$ cat config.mk
export PLATFORM = asap7
export DESIGN_NAME = gear_selector
export DESIGN_NICKNAME = d
export VERILOG_FILES = /design/src/rtl/gear_selector.sv
export SDC_FILE = /design/constraint.sdc
export NUM_CORES = 1
export LEC_CHECK = 0
export ABC_CLOCK_PERIOD_IN_PS = 550
export BUFFER_PORTS_ARGS = -buffer_cell BUFx3_ASAP7_75t_R
export CAP_MARGIN = 20
export CORE_MARGIN = 1.5
export CORE_UTILIZATION = 62
export CORNER = BC
export DETAILED_ROUTE_END_ITERATION = 7
export PLACE_DENSITY_LB_ADDON = 0.05
export SYNTH_ARGS = -nofsm -noshare
export SYNTH_HDL_FRONTEND = slang
export SYNTH_SLANG_ARGS = --single-unit
$ cat constraint.sdc
# times in ps, capacitances in fF
create_clock -name clk -period 550 [get_ports clk]
set_clock_uncertainty 5 [all_clocks]
set_input_delay 110 -clock clk [delete_from_list [all_inputs] [get_ports clk]]
set_output_delay 110 -clock clk [all_outputs]
set_load 5 [all_outputs]
$ cat src/rtl/gear_selector.sv
// gear_selector: P/R/N/D shift-lever controller with brake/standstill interlocks,
// post-shift lockout window and a sticky reject reason for the dashboard.
module gear_selector #(
   parameter int LOCK_CYCLES = 5000000
) (
   input  logic       clk,
   input  logic       rst,
   input  logic       engine_on,
   input  logic       shift_up,
   input  logic       shift_down,
   input  logic       is_brake_normal,
   input  logic       is_brake_hard,
   input  logic [7:0] speed,
   output logic [3:0] current_gear,
   output logic       shift_reject,
   output logic [1:0] reject_code,
   output logic       lockout_active
);
   localparam int CW = $clog2(LOCK_CYCLES + 1);
   localparam logic [3:0] P = 4'd3, R = 4'd6, N = 4'd9, D = 4'd12;
   localparam logic [CW-1:0] LOAD = CW'(LOCK_CYCLES);
   logic [3:0] gear_q, gear_d, next_gear;
   logic rej_q, rej_d, up_q, down_q;
   logic [1:0] code_q, code_d;
   logic [CW-1:0] cnt_q, cnt_d;
   logic up_e, dn_e, brake, stopped, legal, move, need_stop, need_brake, blocked, reject;
   always_comb begin
      up_e = shift_up & ~up_q & ~(shift_down & ~down_q);
      dn_e = shift_down & ~down_q & ~(shift_up & ~up_q);
      brake = is_brake_normal | is_brake_hard;
      stopped = speed == 8'd0;
      legal = gear_q inside {P, R, N, D};
      next_gear = up_e ? ((gear_q == P) ? R : (gear_q == R) ? N : D)
                       : ((gear_q == D) ? N : (gear_q == N) ? R : P);
      move = legal & ((up_e & gear_q != D) | (dn_e & gear_q != P));
      need_stop = dn_e & (gear_q == N | gear_q == R);
      need_brake = (up_e & gear_q == P) | (dn_e & gear_q == N);
      // a counter at 1 expires on this very edge, so a request sampled now is accepted
      blocked = cnt_q > CW'(1);
      reject = blocked | (need_stop & ~stopped) | (need_brake & ~brake);
      gear_d = legal ? gear_q : P;
      rej_d = 1'b0;
      code_d = code_q;
      cnt_d = (cnt_q != '0) ? cnt_q - CW'(1) : cnt_q;
      if (!engine_on) begin
         gear_d = P;
         cnt_d = '0;
      end else if (move && reject) begin
         rej_d = 1'b1;
         code_d = blocked ? 2'd3 : (need_stop & ~stopped) ? 2'd2 : 2'd1;
      end else if (move) begin
         gear_d = next_gear;
         cnt_d = LOAD;
      end
   end
   always_ff @(posedge clk) begin
      if (rst) begin
         gear_q <= P;
         rej_q <= 1'b0;
         code_q <= 2'd0;
         cnt_q <= '0;
         up_q <= 1'b1;
         down_q <= 1'b1;
      end else begin
         gear_q <= gear_d;
         rej_q <= rej_d;
         code_q <= code_d;
         cnt_q <= cnt_d;
         up_q <= shift_up;
         down_q <= shift_down;
      end
   end
   assign current_gear = gear_q;
   assign shift_reject = rej_q;
   assign reject_code = code_q;
   assign lockout_active = cnt_q != '0;
endmodule

After elaboration in Yosys (flattened, before gate mapping):

Cells that the tools add are included.

* bits in registers: 32
* bits in latches: 0
* memory bits (writable): 0
* memory bits (read-only): 0
* input port bits: 15
* output and inout port bits: 8
* word-level logic and storage cells: 59
* memories: 0

* $add $sub $neg: 1
* $mul: 0
* divide/modulo/power cells: 0
* magnitude comparators: 1
* equal/unequal tests: 6
* shifts and indexed selects: 0
* multiplexer cells: 14
* bitwise operators: 25
* reductions and logical operators: 6

Operators with widths (count)
* 23-bit two-way mux: 3
* 4-bit two-way mux: 6
* 23-bit by 1-bit > comparator with 1-bit output, second input constant: 1
* 23-bit nonzero test: 1
* 23-bit by 1-bit subtractor with 23-bit output, second input constant: 1
* 1-bit bitwise AND: 12
* 4-bit == test, second input constant: 2
* 8-bit zero test: 1
* 1-bit inverter: 7
* 3-bit two-way mux: 2
* 1-bit OR: 6
* 4-bit by 2-bit == test with 1-bit output, second input constant: 1
* 4-bit by 3-bit == test with 1-bit output, second input constant: 1
* 2-bit two-way mux: 2
* 4-bit by 2-bit inequality test with 1-bit output, second input constant: 1
* 4-bit inequality test, second input constant: 1
* 4-bit nonzero test: 1
* 2-bit AND reduction: 1
* 2-bit OR reduction: 1
* 1-bit logical AND: 1
* 1-bit two-way mux: 1

Longest topological paths before layout:

Gate-level depths: netlist (run 1).

* depth after elaboration: 10
* gate-level depth with buffers: 8
* depth with buffers taken out: 6

Worst setup path before layout (run 1):

Ideal clock, no wire load.

* path type: register to output
* from: register cnt_q[8]
* to: output port lockout_active
* data arrival time: 156.9 ps
* required time: 435.0 ps
* slack: 278.1 ps
* stages on the path, launching flop included: 5
* path buffers: 1
* cell sequence: DFFHQNx1 -> AND3x1 -> AND5x1 -> NAND2x1 -> BUFx2

* longest elaborated chain between the ends: 1

RTL lines
* from (decl): RTL line 25 `logic [CW-1:0] cnt_q, cnt_d;`
* from (signal assigned): RTL line 68 `cnt_q <= cnt_d;`
* 23-bit nonzero test: RTL line 76 `assign lockout_active = cnt_q != '0;`
* to (decl): RTL line 17 `output logic lockout_active`

Every way passes these cells.

Worst setup path in the final report (run 1):

Ends and elaborated chain as after synthesis.

==> results of run 1 <==
[power by group]
| part | switching (mW) | internal, mW | leakage (nW) | total (mW) |
|---|---|---|---|---|
| logic | 0.197 | 0.234 | 14.7 | 0.431 |
| registers | 0.0264 | 0.131 | 5.12 | 0.158 |
| clock network | 0.0309 | 0.0429 | 0.805 | 0.0739 |
[worst max-delay path, cell delays in order (launching register included)]
cell and delay, ps:
DFFHQNx1 48, AND3x1 37, AND5x1 36, NAND2x1 32, BUFx3 29
[metrics by stage]
| stage | power, mW | hold slack [ps] | std cells | cell area, um^2 |
|---|---|---|---|---|
| after floorplan | 0.556 | 33.8 | 190 | 25.8 |
| after global placement | 0.584 | 35.1 | 252 | 28.5 |
| after detailed placement | 0.589 | 35.4 | 252 | 28.5 |
| after CTS | 0.663 | 36.3 | 260 | 29.5 |
| after global routing | 0.684 | 38.6 | 260 | 29.5 |
| final | 0.663 | 36.0 | 260 | 29.5 |
[how the worst max path moves through the flow]
stage               startpoint              to  slack (ps)
global route          cnt_q[8]  lockout_active         203
detailed placement    cnt_q[8]  lockout_active         257
global placement      cnt_q[8]  lockout_active         260
finish                cnt_q[8]  lockout_active         210
floorplan             cnt_q[8]  lockout_active         278
CTS                   cnt_q[8]  lockout_active         212
[final cells by class]
cell class,count,area [um^2],area share
tap,46,1.34,0.0455
timing repair buffer,22,1.92,0.0653
sequential,32,9.33,0.317
multi-input combinational,142,15.3,0.521
clock buffer,8,0.991,0.0336
inverter,10,0.539,0.0183
[Yosys cell counts, types with 3 or more instances]
cell / instances / area share
AOI21x1: 3 / 0.014
AND5x1: 3 / 0.014
AND4x1: 11 / 0.044
XNOR2x2: 13 / 0.081
AND2x2: 14 / 0.047
OA211x2: 5 / 0.023
INVx1: 7 / 0.012
OAI21x1: 5 / 0.023
AND3x1: 19 / 0.064
NOR2x1: 11 / 0.037
DFFHQNx1: 32 / 0.36
AO21x1: 3 / 0.010
OA21x2: 17 / 0.067
OR4x1: 4 / 0.016
OR2x2: 5 / 0.017
OR3x1: 5 / 0.017
BUFx2: 3 / 0.0085
NAND2x1: 11 / 0.037
[sequential cells by signal, indices dropped and copies added, names as in the netlist]
name          count
cnt_q            23
shift_reject      1
down_q            1
current_gear      4
reject_code       2
up_q              1
[routing by layer]
metal / wire, um / track usage / up-vias
M1: - / - / 725
M6: 0 / 0 / 0
M3: 210 / 0.122 / 85
M7: 0 / 0 / -
M4: 35 / 0.0225 / 22
M5: 20 / 0.0224 / 0
M2: 178 / 0.140 / 946
[cells by family after synthesis]
group	after synthesis	synth area share
compound gates	40	0.175
flops	32	0.362
xor+xnor	14	0.0870
buf+inv	16	0.0441
simple gates	88	0.332
==> flow_results.xml, run 1 <==
<?xml version="1.0" encoding="UTF-8"?>
<metrics>
  <group name="power_and_ir_drop">
    <metric name="vdd_ir_drop_max" unit="mV">5.25</metric>
    <metric name="power_leakage" unit="nW">20.6</metric>
    <metric name="power_density_cells" unit="nW/um^2">22500</metric>
  </group>
  <group name="layout">
    <metric name="diodes" unit="">0</metric>
    <metric name="most_used_cells_in_the_layout_excluding_fill_and_tap_cells" unit="">32 x DFFHQNx1, 22 x BUFx3, 19 x AND3x1, 17 x OA21x2, 14 x AND2x2</metric>
    <metric name="fraction_of_layout_cells_with_a_size_suffix_above_1" unit="">0.435</metric>
    <metric name="fillerInstances" unit="">196</metric>
    <metric name="area_growth_syn_to_layout" unit="%">14.2</metric>
    <metric name="final_common_cell" unit="">DFFHQNx1</metric>
    <metric name="nets" unit="">228</metric>
    <metric name="fin_util" unit="">0.738</metric>
  </group>
  <group name="synth">
    <metric name="synth_area_per_cell" unit="um^2">0.136</metric>
    <metric name="ys_warn_count" unit="">1</metric>
    <metric name="ys_dominant_reg_cell" unit="">DFFHQNx1</metric>
    <metric name="synth_instances" unit="">190</metric>
    <metric name="synth-seq-cells" unit="">32</metric>
    <metric name="async_reset_ff_frac" unit="">0</metric>
    <metric name="syn_area" unit="um^2">25.8</metric>
    <metric name="synth.distinct_cells" unit="">33</metric>
    <metric name="synth_sequential_area_ratio" unit="">0.362</metric>
    <metric name="synthesis.nets" unit="">205</metric>
  </group>
  <group name="floorplan">
    <metric name="rows" unit="">23</metric>
    <metric name="design.die.area" unit="um^2">89.3</metric>
    <metric name="core-area" unit="um^2">39.9</metric>
    <metric name="die_h" unit="um">9.45</metric>
    <metric name="fp.dieW" unit="um">9.45</metric>
    <metric name="design.portCount" unit="">23</metric>
    <metric name="effective_utilization_at_floorplan" unit="">0.647</metric>
  </group>
  <group name="place">
    <metric name="pre_cts_ws" unit="ps">257</metric>
    <metric name="place.port_buffers" unit="">22</metric>
    <metric name="detail_placement_hpwl" unit="um">338</metric>
    <metric name="globalplace.congestion" unit="">0.502</metric>
  </group>
  <group name="timing">
    <metric name="max_clock_freq" unit="MHz">2940</metric>
    <metric name="layout_min_cycle_time" unit="ps">340</metric>
    <metric name="layout_worst_path_cycle_share" unit="">0.618</metric>
    <metric name="timing.slew.headroom" unit="">0.735</metric>
    <metric name="timing.final.setup_violations" unit="">0</metric>
    <metric name="timing.setup.tns" unit="ps">0</metric>
    <metric name="worst_slew_pin_slew" unit="ps">84.9</metric>
    <metric name="rsz0062_at_grt" unit="">no</metric>
    <metric name="final-hold-violation-count" unit="">0</metric>
    <metric name="final_max_slew_viol_count" unit="">0</metric>
    <metric name="final_ws_setup" unit="ps">210</metric>
  </group>
  <group name="worst_setup_path">
    <metric name="cp_required" unit="ps">435</metric>
    <metric name="rr_endpoint" unit="">cnt_q[4]</metric>
    <metric name="data_arrival_time_of_the_critical_path" unit="ps">225</metric>
    <metric name="worst_setup_path_start_kind" unit="">flop</metric>
    <metric name="crit-reg2reg-launch" unit="">cnt_q[8]</metric>
    <metric name="r2r_cells" unit="">6</metric>
    <metric name="crit_path_max_fanout" unit="">14</metric>
    <metric name="r2r_slack" unit="ps">318</metric>
    <metric name="crit_path_end_kind" unit="">output pin</metric>
    <metric name="setup.worst_path.class" unit="">flop to output pin</metric>
  </group>
  <group name="run">
    <metric name="timing.max_cap.violations" unit="">0</metric>
  </group>
  <group name="clock_tree">
    <metric name="cts_inserted_buffers" unit="">5</metric>
    <metric name="insertion_delay" unit="ps">38</metric>
    <metric name="cts_tree" unit="">done</metric>
    <metric name="ctsHtreeMaxLevel" unit="">2</metric>
    <metric name="clockBufferDepth" unit="">2</metric>
    <metric name="cts_sinks" unit="">32</metric>
    <metric name="cts.repair.resized" unit="">0</metric>
    <metric name="post-cts-setup-buffers" unit="">0</metric>
    <metric name="master_cell_of_the_clock_root_buffer" unit="">BUFx2</metric>
    <metric name="cts_hold_buf" unit="">0</metric>
    <metric name="clkSlewWorstSetupHoldPaths" unit="ps">23</metric>
  </group>
  <group name="status">
    <metric name="outcome" unit="">finished, final reports clean</metric>
  </group>
  <group name="routing">
    <metric name="drtAntennaViolNets" unit="">0</metric>
    <metric name="avgViaCountPerCell" unit="">6.84</metric>
    <metric name="detailroute.via_count" unit="">1778</metric>
    <metric name="router_iterations_before_antenna_repair" unit="">2</metric>
    <metric name="route.final.wire_length" unit="um">445</metric>
    <metric name="wl_per_cell" unit="um">1.71</metric>
    <metric name="detailedRoute.firstIterationViolations" unit="">51</metric>
    <metric name="drc_errors" unit="">0</metric>
  </group>
  <group name="global_route">
    <metric name="via_count_of_the_first_global_routing_pass" unit="">1661</metric>
    <metric name="grt_first_pass_wirelength" unit="um">739</metric>
    <metric name="global_route.usage.total" unit="">0.0630</metric>
    <metric name="grt_max_degree" unit="">24</metric>
    <metric name="grt_overflow_total" unit="">0</metric>
  </group>
  <group name="hold_path">
    <metric name="whs_endpoint" unit="">reject_code[0]</metric>
    <metric name="hold_depth" unit="">1</metric>
    <metric name="worstHoldPathType" unit="">flop to flop</metric>
    <metric name="worstHoldStart" unit="">reject_code[0]</metric>
  </group>
</metrics>
(Power assumes the default switching activity.)
==> run 2, diff against run 1 <==
ABC_CLOCK_PERIOD_IN_PS = 320   (was 550)
CORE_UTILIZATION = 58   (was 62)
clock period = 320 ps   (was 550 ps; I/O delays follow)
==> flow_results.xml, run 2 (same netlist as run 1, synthesis figures left out) <==
<?xml version="1.0" encoding="UTF-8"?>
<metrics>
  <group name="clock_tree">
    <metric name="cts_hold_buf" unit="">0</metric>
    <metric name="cts_tree" unit="">done</metric>
    <metric name="ctsHtreeMaxLevel" unit="">2</metric>
    <metric name="clkSlewWorstSetupHoldPaths" unit="ps">24</metric>
    <metric name="post-cts-setup-buffers" unit="">0</metric>
    <metric name="insertion_delay" unit="ps">38</metric>
    <metric name="cts.repair.resized" unit="">0</metric>
    <metric name="cts_inserted_buffers" unit="">5</metric>
    <metric name="clockBufferDepth" unit="">2</metric>
    <metric name="cts_sinks" unit="">32</metric>
    <metric name="master_cell_of_the_clock_root_buffer" unit="">BUFx2</metric>
  </group>
  <group name="global_route">
    <metric name="grt_overflow_total" unit="">0</metric>
    <metric name="global_route.usage.total" unit="">0.0614</metric>
    <metric name="via_count_of_the_first_global_routing_pass" unit="">1705</metric>
    <metric name="grt_first_pass_wirelength" unit="um">723</metric>
    <metric name="grt_max_degree" unit="">24</metric>
  </group>
  <group name="routing">
    <metric name="router_iterations_before_antenna_repair" unit="">4</metric>
    <metric name="wl_m2" unit="um">170</metric>
    <metric name="detailroute.via_count" unit="">1812</metric>
    <metric name="wl_per_cell" unit="um">1.70</metric>
    <metric name="avgViaCountPerCell" unit="">6.89</metric>
    <metric name="drtAntennaViolNets" unit="">0</metric>
    <metric name="drc_errors" unit="">0</metric>
    <metric name="routed-wl-m4" unit="um">41</metric>
    <metric name="wl_m3" unit="um">206</metric>
    <metric name="route.final.wire_length" unit="um">448</metric>
    <metric name="detailedRoute.firstIterationViolations" unit="">34</metric>
  </group>
  <group name="timing">
    <metric name="hold-worst-slack" unit="ps">26.2</metric>
    <metric name="rsz0062_at_grt" unit="">no</metric>
    <metric name="worst_slew_pin_slew" unit="ps">59.9</metric>
    <metric name="layout_worst_path_cycle_share" unit="">0.862</metric>
    <metric name="timing.slew.headroom" unit="">0.813</metric>
    <metric name="layout_min_cycle_time" unit="ps">276</metric>
    <metric name="timing.final.setup_violations" unit="">0</metric>
    <metric name="final_max_slew_viol_count" unit="">0</metric>
    <metric name="final-hold-violation-count" unit="">0</metric>
    <metric name="max_clock_freq" unit="MHz">3630</metric>
    <metric name="timing.setup.tns" unit="ps">0</metric>
    <metric name="final_ws_setup" unit="ps">44.3</metric>
  </group>
  <group name="power_and_ir_drop">
    <metric name="vdd_ir_drop_max" unit="mV">7.42</metric>
    <metric name="totalPowerFinal" unit="mW">1.12</metric>
    <metric name="power_density_cells" unit="nW/um^2">38300</metric>
    <metric name="power.share.combinational" unit="">0.668</metric>
    <metric name="p_int" unit="uW">683</metric>
    <metric name="sequentialPowerShare" unit="">0.242</metric>
    <metric name="power.share.clock" unit="">0.090</metric>
    <metric name="power_leakage" unit="nW">20.4</metric>
    <metric name="netSwitchingFraction" unit="">0.392</metric>
    <metric name="p_sw" unit="uW">441</metric>
  </group>
  <group name="floorplan">
    <metric name="effective_utilization_at_floorplan" unit="">0.600</metric>
    <metric name="die_h" unit="um">9.67</metric>
    <metric name="rows" unit="">24</metric>
    <metric name="design.portCount" unit="">23</metric>
    <metric name="core-area" unit="um^2">43.0</metric>
    <metric name="design.die.area" unit="um^2">93.5</metric>
    <metric name="fp.dieW" unit="um">9.67</metric>
  </group>
  <group name="status">
    <metric name="outcome" unit="">finished, final reports clean</metric>
  </group>
  <group name="layout">
    <metric name="instances_no_fill" unit="">263</metric>
    <metric name="fraction_of_layout_cells_with_a_size_suffix_above_1" unit="">0.437</metric>
    <metric name="layout.cell_area.non_filler" unit="um^2">29.4</metric>
    <metric name="register_name_with_the_most_flops" unit="">cnt_q</metric>
    <metric name="most_used_cells_in_the_layout_excluding_fill_and_tap_cells" unit="">32 x DFFHQNx1, 23 x BUFx3, 19 x AND3x1, 17 x OA21x2, 14 x AND2x2</metric>
    <metric name="area_growth_syn_to_layout" unit="%">13.8</metric>
    <metric name="final_common_cell" unit="">DFFHQNx1</metric>
    <metric name="fillerInstances" unit="">239</metric>
    <metric name="nets" unit="">229</metric>
    <metric name="largest_reg_flops" unit="">23</metric>
    <metric name="fin_util" unit="">0.682</metric>
    <metric name="diodes" unit="">0</metric>
  </group>
  <group name="worst_setup_path">
    <metric name="crit_path_max_fanout" unit="">8</metric>
    <metric name="data_arrival_time_of_the_critical_path" unit="ps">207</metric>
    <metric name="crit_path_end_kind" unit="">output pin</metric>
    <metric name="setup.worst_path.class" unit="">flop to output pin</metric>
    <metric name="worst_setup_path_start_kind" unit="">flop</metric>
    <metric name="cp_required" unit="ps">251</metric>
  </group>
  <group name="place">
    <metric name="detailed_place.area" unit="um^2">28.6</metric>
    <metric name="globalplace.congestion" unit="">0.519</metric>
    <metric name="cell_count_post_placement" unit="">255</metric>
    <metric name="detail_placement_hpwl" unit="um">346</metric>
    <metric name="pre_cts_ws" unit="ps">84.0</metric>
    <metric name="place.port_buffers" unit="">22</metric>
  </group>
  <group name="hold_path">
    <metric name="worstHoldPathType" unit="">input port to flop</metric>
  </group>
  <group name="run">
    <metric name="timing.max_cap.violations" unit="">0</metric>
  </group>
</metrics>
[run 2: cell type report]
type / count / area (um^2) / share of cell area
clock buffers: 7 / 0.671 / 0.0228
repair buffers: 23 / 2.01 / 0.0685
inverters: 10 / 0.539 / 0.0184
clock inverters: 1 / 0.0729 / 0.00248
flip-flops and latches: 32 / 9.33 / 0.318
multi-input cells: 142 / 15.3 / 0.522
well taps: 48 / 1.40 / 0.0477
[run 2: critical path, cell delays in order, from the launching register on]
cell and delay (ps):
DFFHQNx1 48, AND3x1 39, AND5x1 37, NAND2x1 20, BUFx3 23
[run 2: power by group through the flow]
stage | combinational (mW) | clock [mW] | sequential [mW]
2_1_floorplan | 0.687 | 0 | 0.269
3_3_place_gp | 0.739 | 0 | 0.277
3_5_place_dp | 0.745 | 0 | 0.279
4_1_cts | 0.751 | 0.102 | 0.272
5_1_grt | 0.776 | 0.106 | 0.275
6_report | 0.750 | 0.101 | 0.272
[run 2: routing by layer]
layer,part of all wire,GRT usage
M6,0,0
M3,0.46,0.116
M2,0.38,0.130
M7,0,0
M4,0.092,0.0248
M5,0.067,0.0285
[run 2: worst paths after layout]
kind | slack (ps) | cells past startpoint | to | from
worst max-delay path | 44 | 4 | lockout_active | cnt_q[8]
worst max register to register | 84 | 7 | cnt_q[4] | cnt_q[8]
worst min-delay path | 26 | 2 | reject_code[0] | rst
worst min register to register | 36 | 1 | reject_code[0] | reject_code[0]
==> run 3, diff against run 2 <==
CELL_PAD_IN_SITES_DETAIL_PLACEMENT = 1   (was default)
CELL_PAD_IN_SITES_GLOBAL_PLACEMENT = 2   (was default)
CORE_UTILIZATION = 39   (was 58)
==> flow_results.xml, run 3 (same netlist as run 1, synthesis figures left out) <==
<?xml version="1.0" encoding="UTF-8"?>
<metrics>
  <group name="status">
    <metric name="outcome" unit="">finished, final reports clean</metric>
  </group>
  <group name="floorplan">
    <metric name="die_h" unit="um">11.1</metric>
    <metric name="design.die.area" unit="um^2">124</metric>
    <metric name="effective_utilization_at_floorplan" unit="">0.407</metric>
    <metric name="fp.dieW" unit="um">11.1</metric>
    <metric name="core-area" unit="um^2">63.4</metric>
    <metric name="design.portCount" unit="">23</metric>
    <metric name="rows" unit="">29</metric>
  </group>
  <group name="clock_tree">
    <metric name="cts_sinks" unit="">32</metric>
    <metric name="ctsHtreeMaxLevel" unit="">2</metric>
    <metric name="cts_hold_buf" unit="">0</metric>
    <metric name="post-cts-setup-buffers" unit="">0</metric>
    <metric name="cts_inserted_buffers" unit="">5</metric>
    <metric name="master_cell_of_the_clock_root_buffer" unit="">BUFx2</metric>
    <metric name="clockBufferDepth" unit="">2</metric>
    <metric name="cts_tree" unit="">done</metric>
    <metric name="insertion_delay" unit="ps">37</metric>
    <metric name="cts.repair.resized" unit="">0</metric>
    <metric name="clkSlewWorstSetupHoldPaths" unit="ps">21</metric>
  </group>
  <group name="routing">
    <metric name="wl_per_cell" unit="um">1.77</metric>
    <metric name="router_iterations_before_antenna_repair" unit="">2</metric>
    <metric name="detailedRoute.firstIterationViolations" unit="">9</metric>
    <metric name="avgViaCountPerCell" unit="">6.38</metric>
    <metric name="drc_errors" unit="">0</metric>
    <metric name="detailroute.via_count" unit="">1735</metric>
    <metric name="route.final.wire_length" unit="um">482</metric>
    <metric name="drtAntennaViolNets" unit="">0</metric>
  </group>
  <group name="timing">
    <metric name="final_max_slew_viol_count" unit="">0</metric>
    <metric name="max_clock_freq" unit="MHz">3610</metric>
    <metric name="worst_slew_pin_slew" unit="ps">62.0</metric>
    <metric name="timing.final.setup_violations" unit="">0</metric>
    <metric name="hold-worst-slack" unit="ps">28.9</metric>
    <metric name="layout_worst_path_cycle_share" unit="">0.866</metric>
    <metric name="timing.setup.tns" unit="ps">0</metric>
    <metric name="rsz0062_at_grt" unit="">no</metric>
    <metric name="timing.slew.headroom" unit="">0.806</metric>
    <metric name="layout_min_cycle_time" unit="ps">277</metric>
    <metric name="final-hold-violation-count" unit="">0</metric>
  </group>
  <group name="power_and_ir_drop">
    <metric name="power_leakage" unit="nW">20.4</metric>
    <metric name="p_sw" unit="uW">436</metric>
    <metric name="power.share.clock" unit="">0.086</metric>
    <metric name="netSwitchingFraction" unit="">0.390</metric>
    <metric name="sequentialPowerShare" unit="">0.243</metric>
    <metric name="power.share.combinational" unit="">0.671</metric>
    <metric name="p_int" unit="uW">682</metric>
    <metric name="vdd_ir_drop_max" unit="mV">6.38</metric>
    <metric name="power_density_cells" unit="nW/um^2">37800</metric>
  </group>
  <group name="global_route">
    <metric name="global_route.usage.total" unit="">0.0489</metric>
    <metric name="grt_max_degree" unit="">24</metric>
    <metric name="grt_overflow_total" unit="">0</metric>
    <metric name="via_count_of_the_first_global_routing_pass" unit="">1724</metric>
    <metric name="grt_first_pass_wirelength" unit="um">794</metric>
  </group>
  <group name="worst_setup_path">
    <metric name="largest_stage_delay_on_the_critical_path" unit="ps">48</metric>
    <metric name="worstPathCellList" unit="">AND3x1, AND5x1, NAND2x1, BUFx3</metric>
    <metric name="crit_path_max_fanout" unit="">9</metric>
    <metric name="setup.worst_path.class" unit="">flop to output pin</metric>
    <metric name="timing.critical_path.slowest_stage_cell" unit="">DFFHQNx1</metric>
    <metric name="cp_required" unit="ps">251</metric>
    <metric name="critPathBufInv" unit="">1</metric>
    <metric name="data_arrival_time_of_the_critical_path" unit="ps">208</metric>
    <metric name="crit_path_end_kind" unit="">output pin</metric>
    <metric name="worst_setup_path_start_kind" unit="">flop</metric>
    <metric name="path_delay_family" unit="">simple AND/OR/NAND/NOR gates</metric>
  </group>
  <group name="layout">
    <metric name="register_name_with_the_most_flops" unit="">cnt_q</metric>
    <metric name="most_used_cells_in_the_layout_excluding_fill_and_tap_cells" unit="">32 x DFFHQNx1, 23 x BUFx3, 19 x AND3x1, 17 x OA21x2, 14 x AND2x2</metric>
    <metric name="instances_no_fill" unit="">272</metric>
    <metric name="diodes" unit="">0</metric>
    <metric name="largest_reg_flops" unit="">23</metric>
    <metric name="final_common_cell" unit="">DFFHQNx1</metric>
    <metric name="nets" unit="">229</metric>
    <metric name="fraction_of_layout_cells_with_a_size_suffix_above_1" unit="">0.435</metric>
    <metric name="area_growth_syn_to_layout" unit="%">14.6</metric>
  </group>
  <group name="hold_path">
    <metric name="worstHoldPathType" unit="">input port to flop</metric>
  </group>
  <group name="place">
    <metric name="detail_placement_hpwl" unit="um">376</metric>
    <metric name="globalplace.congestion" unit="">0.506</metric>
    <metric name="place.port_buffers" unit="">22</metric>
    <metric name="cell_count_post_placement" unit="">265</metric>
  </group>
  <group name="run">
    <metric name="timing.max_cap.violations" unit="">0</metric>
  </group>
</metrics>
run 3: cell count changes in the layout (fill, tap and decap cells not counted):
cell,change
INVx3,-1
run 3: routing by layer:
| layer | vias to the layer above | wire (um) | track usage |
|---|---|---|---|
| M4 | 24 | 18 | 0.0153 |
| M1 | 726 | - | - |
| M3 | 46 | 209 | 0.0887 |
| M2 | 939 | 227 | 0.116 |
| M5 | 0 | 27 | 0.0181 |
| M6 | 0 | 0 | 0 |
| M7 | - | 0 | 0 |
run 3: power groups by stage:
| stage | combinational [mW] | clock, mW | sequential, mW |
|---|---|---|---|
| final | 0.750 | 0.0959 | 0.272 |
| after global routing | 0.779 | 0.101 | 0.276 |
| after detailed placement | 0.749 | 0 | 0.279 |
| after floorplan | 0.687 | 0 | 0.269 |
| after global placement | 0.743 | 0 | 0.278 |
| after CTS | 0.753 | 0.0979 | 0.272 |
run 3: cell type report:
class,count,area [um^2]
Timing Repair Buffer,23,2.01
Multi-Input combinational cell,142,15.3
Inverter,10,0.539
Clock buffer,7,0.671
Tap cell,58,1.69
Sequential cell,32,9.33
Fill cell,408,33.8
run 3: final timing paths:
kind / startpoint / to / slack [ps] / cells past startpoint
worst min-delay path: rst / reject_code[0] / 29 / 2
worst max-delay path: cnt_q[8] / lockout_active / 43 / 4
worst min register to register: reject_code[0] / reject_code[0] / 37 / 1
worst max register to register: cnt_q[8] / cnt_q[4] / 84 / 7
run 3: stage by stage:
stage	worst slack, ps	power, mW	area, um^2	utilization
floorplan	94.1	0.956	25.8	-
global placement	82.8	1.02	28.9	0.456
detailed placement	81.3	1.03	28.9	0.456
CTS	40.5	1.12	29.6	0.466
global route	33.6	1.16	29.6	0.466
finish	42.8	1.12	29.6	0.466
